File: src/rtl/instruction_fetch_unit.sv
// instruction_fetch_unit
//   Front end of the instruction path, sitting directly in front of a
//   2**ADDR_WIDTH x DATA_WIDTH instruction memory with a combinational read port.
//   - LOAD: boot words are accepted over a valid/ready handshake and written
//     sequentially from word address 0.
//   - RUN: the unit owns the program counter, drives the memory read address
//     and captures the returned word into the IF/ID register.
//   - Supports stall, redirect (branch/jump) and halt.
//
// Ports
//   clk, rst_all                 clock, synchronous active-high reset
//   boot_start                   begin a boot load (honoured in IDLE or HALT only)
//   load_valid/load_data/load_last/load_ready   boot word stream handshake
//   imem_we/imem_write_addr/imem_write_data      memory write port
//   imem_read_addr/imem_read_data                memory read port (combinational)
//   stall, redirect, redirect_addr, halt_req     run-phase control
//   if_instr, if_pc, if_valid                    IF/ID register to decode
//   state                        IDLE=0, LOAD=1, RUN=2, HALT=3
module instruction_fetch_unit #(
  parameter int                    ADDR_WIDTH = 7,
  parameter int                    DATA_WIDTH = 32,
  parameter logic [ADDR_WIDTH-1:0] RESET_PC   = '0
) (
  input  logic                  clk,
  input  logic                  rst_all,
  input  logic                  boot_start,
  input  logic                  load_valid,
  input  logic [DATA_WIDTH-1:0] load_data,
  input  logic                  load_last,
  output logic                  load_ready,
  output logic                  imem_we,
  output logic [ADDR_WIDTH-1:0] imem_write_addr,
  output logic [DATA_WIDTH-1:0] imem_write_data,
  output logic [ADDR_WIDTH-1:0] imem_read_addr,
  input  logic [DATA_WIDTH-1:0] imem_read_data,
  input  logic                  stall,
  input  logic                  redirect,
  input  logic [ADDR_WIDTH-1:0] redirect_addr,
  input  logic                  halt_req,
  output logic [DATA_WIDTH-1:0] if_instr,
  output logic [ADDR_WIDTH-1:0] if_pc,
  output logic                  if_valid,
  output logic [1:0]            state
);

  typedef enum logic [1:0] {
    ST_IDLE = 2'd0,
    ST_LOAD = 2'd1,
    ST_RUN  = 2'd2,
    ST_HALT = 2'd3
  } state_t;

  localparam logic [ADDR_WIDTH-1:0] ADDR_ONE  = ADDR_WIDTH'(1);
  localparam logic [ADDR_WIDTH-1:0] LAST_ADDR = '1;

  state_t                state_reg;
  logic [ADDR_WIDTH-1:0] pc_reg;
  logic [ADDR_WIDTH-1:0] load_cnt_reg;
  logic [DATA_WIDTH-1:0] if_instr_reg;
  logic [ADDR_WIDTH-1:0] if_pc_reg;
  logic                  if_valid_reg;

  // Memory-side signals are combinational so a boot word is written on the
  // same edge it is accepted, and the fetched word is ready within the cycle.
  assign load_ready      = (state_reg == ST_LOAD);
  assign imem_we         = (state_reg == ST_LOAD) && load_valid;
  assign imem_write_addr = load_cnt_reg;
  assign imem_write_data = load_data;
  assign imem_read_addr  = pc_reg;

  assign if_instr = if_instr_reg;
  assign if_pc    = if_pc_reg;
  assign if_valid = if_valid_reg;
  assign state    = state_reg;

  always_ff @(posedge clk) begin
    if (rst_all) begin
      state_reg    <= ST_IDLE;
      pc_reg       <= RESET_PC;
      load_cnt_reg <= '0;
      if_instr_reg <= '0;
      if_pc_reg    <= '0;
      if_valid_reg <= 1'b0;
    end else begin
      case (state_reg)
        ST_IDLE: begin
          if_valid_reg <= 1'b0;
          if (boot_start) begin
            state_reg    <= ST_LOAD;
            load_cnt_reg <= '0;
          end
        end

        ST_LOAD: begin
          if_valid_reg <= 1'b0;
          if (load_valid) begin
            // The last word is either flagged explicitly or implied by
            // filling the final memory location.
            if (load_last || (load_cnt_reg == LAST_ADDR)) begin
              state_reg    <= ST_RUN;
              pc_reg       <= RESET_PC;
              load_cnt_reg <= '0;
            end else begin
              load_cnt_reg <= load_cnt_reg + ADDR_ONE;
            end
          end
        end

        ST_RUN: begin
          if (halt_req) begin
            state_reg    <= ST_HALT;
            if_valid_reg <= 1'b0;
          end else if (redirect) begin
            // The word at the old pc is wrong-path: drop it, keep the
            // stale IF/ID contents but mark them dead.
            pc_reg       <= redirect_addr;
            if_valid_reg <= 1'b0;
          end else if (!stall) begin
            if_instr_reg <= imem_read_data;
            if_pc_reg    <= pc_reg;
            if_valid_reg <= 1'b1;
            pc_reg       <= pc_reg + ADDR_ONE;  // wraps modulo depth
          end
        end

        ST_HALT: begin
          if_valid_reg <= 1'b0;
          if (boot_start) begin
            state_reg    <= ST_LOAD;
            load_cnt_reg <= '0;
          end
        end

        default: state_reg <= ST_IDLE;
      endcase
    end
  end

endmodule

File: config.mk
export PLATFORM = ihp-sg13g2
export DESIGN_NAME = instruction_fetch_unit
export DESIGN_NICKNAME = d
export VERILOG_FILES = /design/src/rtl/instruction_fetch_unit.sv
export SDC_FILE = /design/constraint.sdc
export NUM_CORES = 1
export LEC_CHECK = 0
export BUFFER_PORTS_ARGS = -buffer_cell sg13g2_buf_4
export CAP_MARGIN = 20
export CORE_ASPECT_RATIO = 1.5
export CORE_MARGIN = 35
export CORE_UTILIZATION = 47
export CTS_BUF_LIST = sg13g2_buf_16
export CTS_CLUSTER_SIZE = 7
export DETAILED_ROUTE_END_ITERATION = 10
export GPL_TIMING_DRIVEN = 0
export PLACE_DENSITY = 0.83
export SKIP_LAST_GASP = 1
export SYNTH_ARGS = -nofsm -noshare
export SYNTH_HDL_FRONTEND = slang
export SYNTH_SLANG_ARGS = --single-unit
export TNS_END_PERCENT = 5
File: constraint.sdc
create_clock -name clk -period 1.7 [get_ports clk]
set_clock_uncertainty 0.05 [all_clocks]
set_input_delay 0.255 -clock clk [delete_from_list [all_inputs] [get_ports clk]]
set_output_delay 0.255 -clock clk [all_outputs]
set_load 0.02 [all_outputs]
# --- Word level (Yosys, flattened, before mapping) ---
# Cells that the tools add are included.
totals:
  reg_bits: 56
  inputBits: 79
  output_inout_bits: 90
  word_cells: 52
classes:
  addsub: 2
  eq_ne: 11
  n_mux: 19
  n_bitwise: 3
  reduce_logical: 11
ops:
  columns: ["op", "count"]
  rows:
  - ["7-bit two-way mux", 8]
  - ["7-bit one-hot mux with 2 select lines", 2]
  - ["7-bit by 1-bit adder with 7-bit output (second input constant)", 2]
  - ["2-bit two-way mux", 4]
  - ["4-bit AND reduction", 2]
  - ["7-bit equality test (second input constant)", 1]
  - ["2-bit inequality test (second input constant)", 3]
  - ["2-bit one-hot mux with 3 select lines", 1]
  - ["5-bit AND reduction", 1]
  - ["2-bit equality test (second input constant)", 2]
  - ["2-bit by 1-bit inequality test with 1-bit output (second input constant)", 2]
  - ["4-bit inequality test (second input constant)", 1]
  - ["2-bit nonzero test", 2]
  - ["1-bit two-way mux", 3]
  - ["3-bit inequality test (second input constant)", 1]
  - ["1-bit NOT", 3]
  - ["3-bit AND reduction", 1]
  - ["3-bit OR reduction", 1]
  - ["2-bit by 1-bit equality test with 1-bit output (second input constant)", 1]
  - ["2-bit zero test", 1]
  - ["1-bit one-hot mux with 2 select lines", 1]
  - ["2-bit OR reduction", 1]
  - ["1-bit logical AND", 1]
  - ["1-bit logical OR", 1]

# --- Depth between registers and ports, before layout ---
# Gate-level depths: netlist of the first run.
depth:
  ltp_word: 5
  ltp_mapped: 8
  ltp_nobuf: 5

# --- Least setup slack after synthesis of the first run ---
# No wires, ideal clock.
synth_timing:
  path_kind: "reg2reg"
  startpoint: "reg state_reg[0] (netlist: state[0])"
  endpoint: "reg pc_reg[4] (netlist: imem_read_addr[4])"
  setup_ns: 0.126
  arrival_ns: 1.191
  required_ns: 1.524
  setup_slack_ns: 0.333
  stages_incl_launch_ff: 7
  period_less_slack_ns: 1.367
  cell_sequence: "dfrbpq_1 nor2b_1 nor2b_2 a22oi_1 buf_8 nand2b_1 a21oi_1"
synth_between:
  elab_chain_cells: 3
synth_rtl:
  columns: ["element", "line_no", "text"]
  rows:
  - ["start: declaration", "56", "state_t state_reg;"]
  - ["start signal: assignment", "78", "state_reg <= ST_IDLE;"]
  - ["start signal: assignment", "89", "state_reg <= ST_LOAD;"]
  - ["start signal: assignment", "100", "state_reg <= ST_RUN;"]
  - ["2-bit by 1-bit equality test with 1-bit output (*)", null, null]
  - ["via load_ready", "30", "output logic load_ready,"]
  - ["2-bit by 1-bit inequality test with 1-bit output (no source line), or another cell as far along", null, null]
  - ["5-bit AND reduction (no source line)", null, null]
  - ["end signal: assignment", "116", "pc_reg <= redirect_addr;"]
  - ["end signal: assignment", "122", "pc_reg <= pc_reg + ADDR_ONE;"]
  - ["end: declaration", "57", "logic [ADDR_WIDTH-1:0] pc_reg;"]
# The timed path passes the listed nets; every way through them passes the cells marked *.
# A chain may end at the register's enable or synchronous reset.

# --- Worst setup path in the final report of the first run ---
layout_timing:
  startpoint: "reg load_cnt_reg[0] (netlist: imem_write_addr[0])"
  endpoint: "reg pc_reg[1] (netlist: imem_read_addr[1])"
layout_between:
  elab_chain_cells: 4
layout_rtl:
  columns: ["element", "line_no", "text"]
  rows:
  - ["start: declaration", "58", "logic [ADDR_WIDTH-1:0] load_cnt_reg;"]
  - ["start signal: assignment", "104", "load_cnt_reg <= load_cnt_reg + ADDR_ONE;"]
  - ["7-bit equality test", "99", "if (load_last || (load_cnt_reg == LAST_ADDR)) begin"]
  - ["1-bit logical OR", "99", null]
  - ["2-bit by 1-bit inequality test with 1-bit output (no source line)", null, null]
  - ["5-bit AND reduction (no source line)", null, null]
# No other way between the ends.

==> results of run 1 <==
tightest hold or removal path: stages:
cell and delay, ns:
buf_4 0.06, nand2_1 0.03, a21oi_1 0.05
stage by stage:
step	hold WS, ns	setup slack, ns	power, uW	std cells
6_report	0.212	0.109	3610	549
4_1_cts	0.201	0.0381	3630	547
5_1_grt	0.204	-0.0374	3740	549
2_1_floorplan	0.286	0.333	2220	387
3_5_place_dp	0.239	-0.0362	2500	537
3_3_place_gp	0.239	0.263	2470	521
Yosys cell counts (2+ instances only):
cell type / n / share of area [%]
nor2_1: 9 / 1.3
nand4_1: 3 / 0.64
o21ai_1: 8 / 1.4
a221oi_1: 4 / 1.1
and2_1: 2 / 0.35
nand2_1: 87 / 12
a21o_1: 4 / 0.99
buf_1: 45 / 6.4
dfrbpq_1: 56 / 54
nor2b_2: 2 / 0.50
nand3_1: 8 / 1.4
nand2b_1: 10 / 1.8
nor2b_1: 6 / 1.1
and4_1: 2 / 0.57
xnor2_1: 3 / 0.85
a22oi_1: 2 / 0.42
nor4_1: 2 / 0.43
inv_1: 8 / 0.85
a21oi_1: 52 / 9.2
xor2_1: 3 / 0.85
or3_1: 4 / 0.99
buf_2: 4 / 0.71
metal layers:
layer	track usage (%)	wire [um]	vias to the layer above
Metal4	0.129	442	0
Metal2	18.8	9190	1229
Metal1	-	-	1488
Metal5	0	0	-
Metal3	10.7	7050	50
cell families after synthesis:
logic type / after synthesis
simple gates: 139
mux: 1
xor+xnor: 6
compound gates: 70
other cells: 1
buf+inv: 59
flops: 56
power groups by stage:
stage | combinational (uW) | sequential, uW | clock, uW
6_report | 595 | 1890 | 1120
5_1_grt | 651 | 1900 | 1190
4_1_cts | 592 | 1890 | 1140
3_5_place_dp | 587 | 1910 | 0
3_3_place_gp | 562 | 1910 | 0
2_1_floorplan | 298 | 1920 | 0
worst max path at each step:
stage / start / to / slack, ns / cells after the start
finish: imem_write_addr[0] / imem_read_addr[1] / 0.11 / 7
global route: imem_write_addr[0] / imem_read_addr[4] / -0.04 / 7
CTS: imem_write_addr[0] / imem_read_addr[5] / 0.04 / 7
detailed placement: state[1] / if_instr[23] / -0.04 / 9
global placement: imem_write_addr[0] / imem_read_addr[5] / 0.26 / 6
floorplan: state[0] / imem_read_addr[4] / 0.33 / 6
repair_timing:
item,CTS,global route
hold buffers,0,0
pin swaps,0,1
setup endpoints to repair,8,13
resized for setup,0,2
setup buffers,1,2
endpoints found under the hold margin,0,0
layout make-up:
class | count | area, um2
plain buffers | 51 | 401
clock buffers | 9 | 408
fillers | 470 | 2590
inverters | 8 | 43.5
multi-input cells | 216 | 1920
flip-flops and latches | 56 | 2740
tie cells | 56 | 406
repair buffers | 153 | 2090
==> run summary, run 1 <==
Die Wd: 155 um
CTS Sinks: 56
Hold EP: if_instr[20]
Final Util: 75.6%
Via Count: 2767
TritonCTS clock tree: done
Synth-to-Final Area Change: 56.6%
Seq pwr share: 52.5%
leakage power: 0.227 uW
commonest non-fill, non-tap cell in the layout: buf_4
unrepaired setup endpoints after global routing: true
worst endpoint data arrival time: 1.56 ns
Pins Over Slew Limit: 0
cell count after synthesis: 332
n_diodes: 0
gr usage total: 7.22%
initial antenna violation count: 0
Fmax: 628 MHz
synthesized-area fraction occupied by and/or/nand/nor cells: 22.3%
Cell Area, Placed: 0.00758 mm2
R2R setup slack: 0.11 ns
max reg flops: 32
worst r2r src: imem_write_addr[0]
Synth Area per Inst: 15.4 um2
XOR/XNOR share of the synthesized area: 1.70%
core area: 0.0106 mm2
clock network fraction of total power: 31.1%
nets: 630
Max Cap Viol: 0
ANT nets after route: 0
number of global-route vias before repair: 2800
reg2reg path depth: 7
H-Tree Depth: 3
DRC errors left: 0
Worst Tran Pin Value: 0.261 ns
sequential area share after synthesis: 53.6%
Post-Route WL: 16700 um
Final Hold Viols: 0
largest net degree at the start of global routing: 9
Max IR drop VDD: 0.00567 V
CTS buffer count: 9
worst path cell trace: and4_1 > nand4_1 > a22oi_1 > buf_8 > buf_1 > o21ai_1 > a221oi_1
R2R Path End: imem_read_addr[1]
post-route cell area: 0.00801 mm2
CP max stage cell: dfrbpq_1
Initial Util: 48.3%
NetSw: 692 uW
Final Cycle Share: 93.6%
Compound-Gate Fraction of Synth Area: 13.2%
setup violators final: 0
slowest stage delay, CP: 0.25 ns
endpoint class of the critical path: flip-flop
largest fanout on the critical path: 8
Top delay family on crit path: compound AO/OA/AOI/OAI gates
grt ovf: 0
input/output buffers: 134
Worst Setup Path Type: flip-flop to flip-flop
Final HPWL DP: 14700 um
crit start category: flip-flop
Internal Power: 2920 uW
TritonRoute pass-1 iters: 4
first-pass GRT wire length: 23400 um
drt wl/cell: 30.4 um
worst skew pair latency: 0.16 ns
CTS max path bufs: 2
top_reg_cell synth: dfrbpq_1
combinational fraction of design power: 16.5%
largest family of logic cells by synthesized area: simple AND/OR/NAND/NOR gates
vias per cell: 5.04
slew margin rel.: 89.6%
root buf cell: buf_16
Final min period: 1.59 ns
Final Wtd Congestion: 0.578
worst endpoint required time: 1.67 ns
max-fanout violation count: 0
PwrDens: 451 mW/mm2
n_taps: 0
Rows: 33
Yosys reg bits: 56
outcome: completed
die area: 0.0307 mm2
Ports: 169
HP Start: imem_read_data[20]
Die Ht: 198 um
mux contribution to synthesized area: 0.355%
Fin Setup TNS: 0 ns
synth warn: 1
synthesized area: 0.00511 mm2
Hold WC Path Type: primary input to flip-flop
share of layout cells above drive strength 1: 28.1%
Unique masters post-synth: 30
Sw Ratio: 19.2%
Reg clk slew, reported paths: 0.02 ns
first-iteration detailed-routing DRC count: 132
CP Buf/Inv Count: 2
commonest non-fill, non-tap cells in the layout: buf_4 (135), nand2_1 (87), buf_1 (62), dfrbpq_1 (56), tiehi (56)
worst hold path cell count: 3
Note: power is estimated with default switching activity, not from simulation.
==> inputs of run 2 (changes only) <==
- CORE_UTILIZATION: 47 -> 42
- PLACE_DENSITY: 0.83 -> 0.78
- clock period: 1.7 -> 1.35 ns (I/O delays scaled with it)
==> run summary, run 2 (synthesized netlist as in run 1, its figures left out) <==
outcome: finished, violations left
failing checks: negative setup slack
R2R setup slack: -0.0006 ns (-0.11 ns)
unrepaired setup endpoints after global routing: true
initial antenna violation count: 0 (unchanged)
reg2reg path depth: 6 (-1)
Pins Over Slew Limit: 0 (unchanged)
Hold WC Path Type: primary input to flip-flop
n_diodes: 0 (unchanged)
Rows: 35 (+6.1%)
area of the multi-input gates: 0.00193 mm2 (+0.47%)
CTS Sinks: 56 (unchanged)
CTS max path bufs: 2 (unchanged)
vias per cell: 5.07 (+0.52%)
commonest non-fill, non-tap cells in the layout: buf_4 (137), nand2_1 (87), buf_1 (68), tiehi (56), a21oi_1 (52)
final worst setup slack: -0.000586 ns (-0.109 ns)
first-iteration detailed-routing DRC count: 159 (+20%)
endpoint class of the critical path: flip-flop
WL Metal2: 9510 um (+3.5%)
Post-Layout Cell Count: 560 (+2.0%)
ANT nets after route: 0 (unchanged)
Worst Tran Pin Value: 0.262 ns (+0.000958 ns)
Final min period: 1.35 ns (-0.241 ns)
Die Wd: 160 um (+3.2%)
number of global-route vias before repair: 2824 (+0.86%)
Max IR drop VDD: 0.0130 V (+130%)
Layout fillers: 585 (+24%)
setup violators final: 1 (+1)
worst skew pair latency: 0.16 ns (about the same)
share of layout cells above drive strength 1: 29.8% (+1.8 points)
CTS buffer count: 9 (unchanged)
Final Hold Viols: 0 (unchanged)
root buf cell: buf_16
worst endpoint data arrival time: 1.33 ns (-0.23 ns)
Top delay family on crit path: compound AO/OA/AOI/OAI gates
DRC errors left: 0 (unchanged)
HP Start: imem_read_data[6]
Post-Route WL: 17200 um (+3.2%)
Fmax: 740 MHz (+18%)
Final Wtd Congestion: 0.636 (+10%)
Max Cap Viol: 0 (unchanged)
input/output buffers: 134 (unchanged)
Hold Buf Count CTS: 0 (unchanged)
die area: 0.0328 mm2 (+7.0%)
Die Ht: 205 um (+3.7%)
first-pass GRT wire length: 24000 um (+2.6%)
nets: 641 (+1.7%)
Via Count: 2837 (+2.5%)
largest net degree at the start of global routing: 9 (unchanged)
Synth-to-Final Area Change: 59.6%
worst r2r src: imem_write_addr[3]
worst endpoint required time: 1.33 ns (-0.34 ns)
Ports: 169 (unchanged)
slew margin rel.: 89.5% (about the same)
max-fanout violation count: 0 (unchanged)
Final Cycle Share: 100% (+6.4 points)
H-Tree Depth: 3 (unchanged)
max reg flops: 32 (unchanged)
drt wl/cell: 30.7 um (+1.2%)
PwrDens: 568 mW/mm2 (+26%)
core area: 0.0119 mm2 (+12%)
WL Metal3: 7280 um (+3.3%)
Crit. Startpoint: imem_write_addr[3]
worst setup path endpoint: state[1]
grt ovf: 0 (unchanged)
TritonRoute pass-1 iters: 4 (unchanged)
routed wl Metal4: 414 um (-6.3%)
Reg clk slew, reported paths: 0.02 ns (about the same)
R2R Path End: state[1]
register area: 0.00275 mm2 (+0.40%)
Cell Area, Placed: 0.00758 mm2 (about the same)
crit start category: flip-flop
cell count along the critical path: 6 (-1)
worst path cell trace: and4_1 > nand4_1 > buf_1 > a221oi_1 > a21o_1 > a21oi_1
Final HPWL DP: 15200 um (+2.9%)
CP Buf/Inv Count: 1 (-1)
Final Util: 68.8% (-6.8 points)
largest fanout on the critical path: 4 (-4)
gr usage total: 6.97% (-0.25 points)
CP max stage cell: a221oi_1
TritonCTS clock tree: done
post-route cell area: 0.00816 mm2 (+1.9%)
Worst Setup Path Type: flip-flop to flip-flop
leakage power: 0.297 uW (+31%)
commonest non-fill, non-tap cell in the layout: buf_4
slowest stage delay, CP: 0.27 ns (+0.02 ns)
Initial Util: 43.1% (-5.2 points)
n_taps: 0 (unchanged)
dpl cells: 537 (unchanged)
[run 2: how the worst min path moves through the flow]
stage / end / slack (ns) / depth (start not counted)
2_1_floorplan: if_instr[0] / 0.26 / 2
3_3_place_gp: if_pc[0] / 0.24 / 2
3_5_place_dp: if_pc[1] / 0.24 / 2
4_1_cts: if_instr[6] / 0.15 / 3
5_1_grt: if_instr[7] / 0.15 / 3
6_report: if_instr[6] / 0.16 / 3
[run 2: power breakdown]
part | total, uW | internal [uW] | switching [uW]
combinational | 835 | 428 | 407
clock | 1420 | 969 | 451
sequential | 2380 | 2340 | 44.1
[run 2: stage by stage]
| stage | setup slack, ns | hold slack (ns) | total power (uW) | TNS, ns |
|---|---|---|---|---|
| 2_1_floorplan | 0.0597 | 0.258 | 2810 | 0 |
| 3_3_place_gp | -0.0875 | 0.239 | 3110 | -1.09 |
| 3_5_place_dp | -0.405 | 0.243 | 3150 | -7.75 |
| 4_1_cts | 0.00151 | 0.149 | 4610 | 0 |
| 5_1_grt | -0.0790 | 0.152 | 4790 | -0.786 |
| 6_report | -0.000586 | 0.159 | 4640 | -0.000586 |
[run 2: timing repair]
item,CTS,global route
hold endpoints to repair,0,0
setup buffers,5,9
endpoints found under the setup margin,42,17
gates resized for setup,14,5
pin swaps,3,4
[run 2: layout make-up]
| type | count | area share [%] |
|---|---|---|
| flip-flops and latches | 56 | 33.7 |
| tie cells | 56 | 4.98 |
| clock buffers | 9 | 5.00 |
| repair buffers | 164 | 27.2 |
| plain buffers | 51 | 4.91 |
| multi-input cells | 216 | 23.6 |
| inverters | 8 | 0.533 |
[run 2: worst min-delay path, stage by stage]
cell	delay (ns)
buf_4	0.06
nand2_1	0.03
a21oi_1	0.05
[run 2: layer usage]
| metal | global-route usage [%] | part of all wire (%) | vias to the layer above |
|---|---|---|---|
| Metal3 | 10.1 | 42 | 69 |
| Metal2 | 18.6 | 55 | 1253 |
| Metal4 | 0.0677 | 2.4 | 0 |
| Metal5 | 0 | 0 | - |
| Metal1 | - | - | 1515 |
==> inputs of run 3 (changes only) <==
- CORE_UTILIZATION: 42 -> 50
- GPL_TIMING_DRIVEN: 0 -> unset
- PLACE_DENSITY: 0.78 -> 0.87
- SETUP_SLACK_MARGIN: unset -> 0.1
- clock period: 1.35 -> 1.6 ns (I/O delays scaled with it)
==> run summary, run 3 (synthesized netlist as in run 1, its figures left out) <==
Hold WC Path Type: primary input to flip-flop
core area: 0.00993 mm2 (-16%)
initial antenna violation count: 0 (unchanged)
worst hold path cell count: 2 (-1)
Reg clk slew, reported paths: 0.02 ns (about the same)
max reg flops: 32 (unchanged)
reg2reg path depth: 7 (+1)
worst r2r src: state[1]
Final Wtd Congestion: 0.558 (-12%)
R2R setup slack: 0.18 ns (+0.18 ns)
n_taps: 0 (unchanged)
Crit. Startpoint: state[1]
Pins Over Slew Limit: 0 (unchanged)
outcome: completed
number of global-route vias before repair: 2515 (-11%)
DRC errors left: 0 (unchanged)
Fmax: 704 MHz (-5.0%)
hold_ws: 0.186 ns (+0.0267 ns)
CTS max path bufs: 2 (unchanged)
R2R Path End: if_instr[5]
vias per cell: 5.51 (+8.8%)
worst endpoint required time: 1.58 ns (+0.25 ns)
endpoint class of the critical path: flip-flop
ANT nets after route: 0 (unchanged)
Final HPWL DP: 11100 um (-27%)
largest fanout on the critical path: 8 (+4)
grt ovf: 0 (unchanged)
Die Ht: 194 um (-5.5%)
worst skew pair latency: 0.16 ns (about the same)
root buf cell: buf_16
total power draw: 3720 uW (-20%)
CP max stage cell: dfrbpq_1
CP Buf/Inv Count: 2 (+1)
unrepaired setup endpoints after global routing: true
gr usage total: 5.89% (-1.1 points)
Max IR drop VDD: 0.00412 V (-68%)
H-Tree Depth: 3 (unchanged)
leakage power: 0.223 uW (-25%)
Hold Buf Count CTS: 0 (unchanged)
worst setup path endpoint: if_instr[5]
PwrDens: 513 mW/mm2 (-9.6%)
die area: 0.0296 mm2 (-9.9%)
Ports: 169 (unchanged)
Post-Route WL: 13000 um (-24%)
Via Count: 2629 (-7.3%)
largest net degree at the start of global routing: 9 (unchanged)
slew margin rel.: 88.2% (-1.3 points)
Worst Tran Pin Value: 0.296 ns (+0.0336 ns)
crit start category: flip-flop
Rows: 32 (-8.6%)
n_diodes: 0 (unchanged)
first-pass GRT wire length: 19000 um (-21%)
Fin Setup TNS: 0 ns (+0.000586 ns)
nets: 558 (-13%)
setup violators final: 0 (-1)
TritonRoute pass-1 iters: 4 (unchanged)
first-iteration detailed-routing DRC count: 120 (-25%)
slowest stage delay, CP: 0.24 ns (-0.03 ns)
Layout fillers: 443 (-24%)
most frequent CP cell: buf_2
drt wl/cell: 27.3 um (-11%)
cell count along the critical path: 7 (+1)
CTS buffer count: 9 (unchanged)
Synth-to-Final Area Change: 41.6%
worst endpoint data arrival time: 1.40 ns (+0.07 ns)
commonest non-fill, non-tap cell in the layout: buf_4
Top delay family on crit path: simple AND/OR/NAND/NOR gates
Final Cycle Share: 88.8% (-11 points)
Final min period: 1.42 ns (+0.0704 ns)
input/output buffers: 104 (-22%)
dpl cells: 465 (-13%)
Max Cap Viol: 0 (unchanged)
Die Wd: 153 um (-4.7%)
max-fanout violation count: 0 (unchanged)
TritonCTS clock tree: done
CTS Sinks: 56 (unchanged)
worst path cell trace: nor2b_2 > nand2b_1 > nor3_2 > buf_2 > buf_2 > nand2_1 > a21oi_1
Final Hold Viols: 0 (unchanged)
share of layout cells above drive strength 1: 25.4% (-4.5 points)
Initial Util: 51.5% (+8.4 points)
Final Util: 73.0% (+4.2 points)
commonest non-fill, non-tap cells in the layout: buf_4 (104), nand2_1 (87), dfrbpq_1 (56), tiehi (56), a21oi_1 (52)
Worst Setup Path Type: flip-flop to flip-flop
Post-Layout Cell Count: 477 (-15%)
[run 3: cell types whose count changed in the layout (fill, tap and decap cells not counted), sizes merged]
cell	previous run	this run
buf	224	141
[run 3: repair_timing]
action                                  4_1_cts  5_1_grt
endpoints found under the setup margin        0       25
setup buffers                                 0        3
gates resized for setup                       0        0
endpoints found under the hold margin         0        0
[run 3: cell type report]
type,count,area [um2],area share [%]
Clock buffer,9,408,5.64
Inverter,8,43.5,0.601
Sequential cell,56,2740,37.9
Multi-Input combinational cell,216,1920,26.5
Tie cell,56,406,5.61
Timing Repair Buffer,132,1720,23.8
[run 3: how the worst min path moves through the flow]
stage,slack (ns),start,end
after floorplan,0.29,if_instr[0],if_instr[0]
after global placement,0.24,if_instr[14],if_instr[14]
after detailed placement,0.24,if_instr[12],if_instr[12]
after CTS,0.18,redirect,if_valid
after global routing,0.18,redirect,if_valid
final,0.19,redirect,if_valid
[run 3: per-stage QoR]
| stage | worst slack (ns) | area (um2) |
|---|---|---|
| final | 0.179 | 7240 |
| after global routing | 0.0354 | 7240 |
| after CTS | 0.121 | 7220 |
| after detailed placement | 0.135 | 6810 |
| after global placement | 0.198 | 6810 |
| after floorplan | 0.233 | 5510 |
[run 3: worst reg2reg max path, delay by kind of cell (launching register included)]
family	cells	stage delay, ns
compound gates	1	0.08
simple gates	4	0.62
flops	1	0.24
buf+inv	2	0.29
[run 3: report_power, final]
part	switching, uW	internal, uW
Combinational	260	248
Sequential	45.5	1970
Clock	378	817
[run 3: routing by layer]
metal | wire, um | track usage [%]
Metal5 | 7 | 0
Metal4 | 354 | 0.0764
Metal3 | 5140 | 7.92
Metal2 | 7510 | 16.7
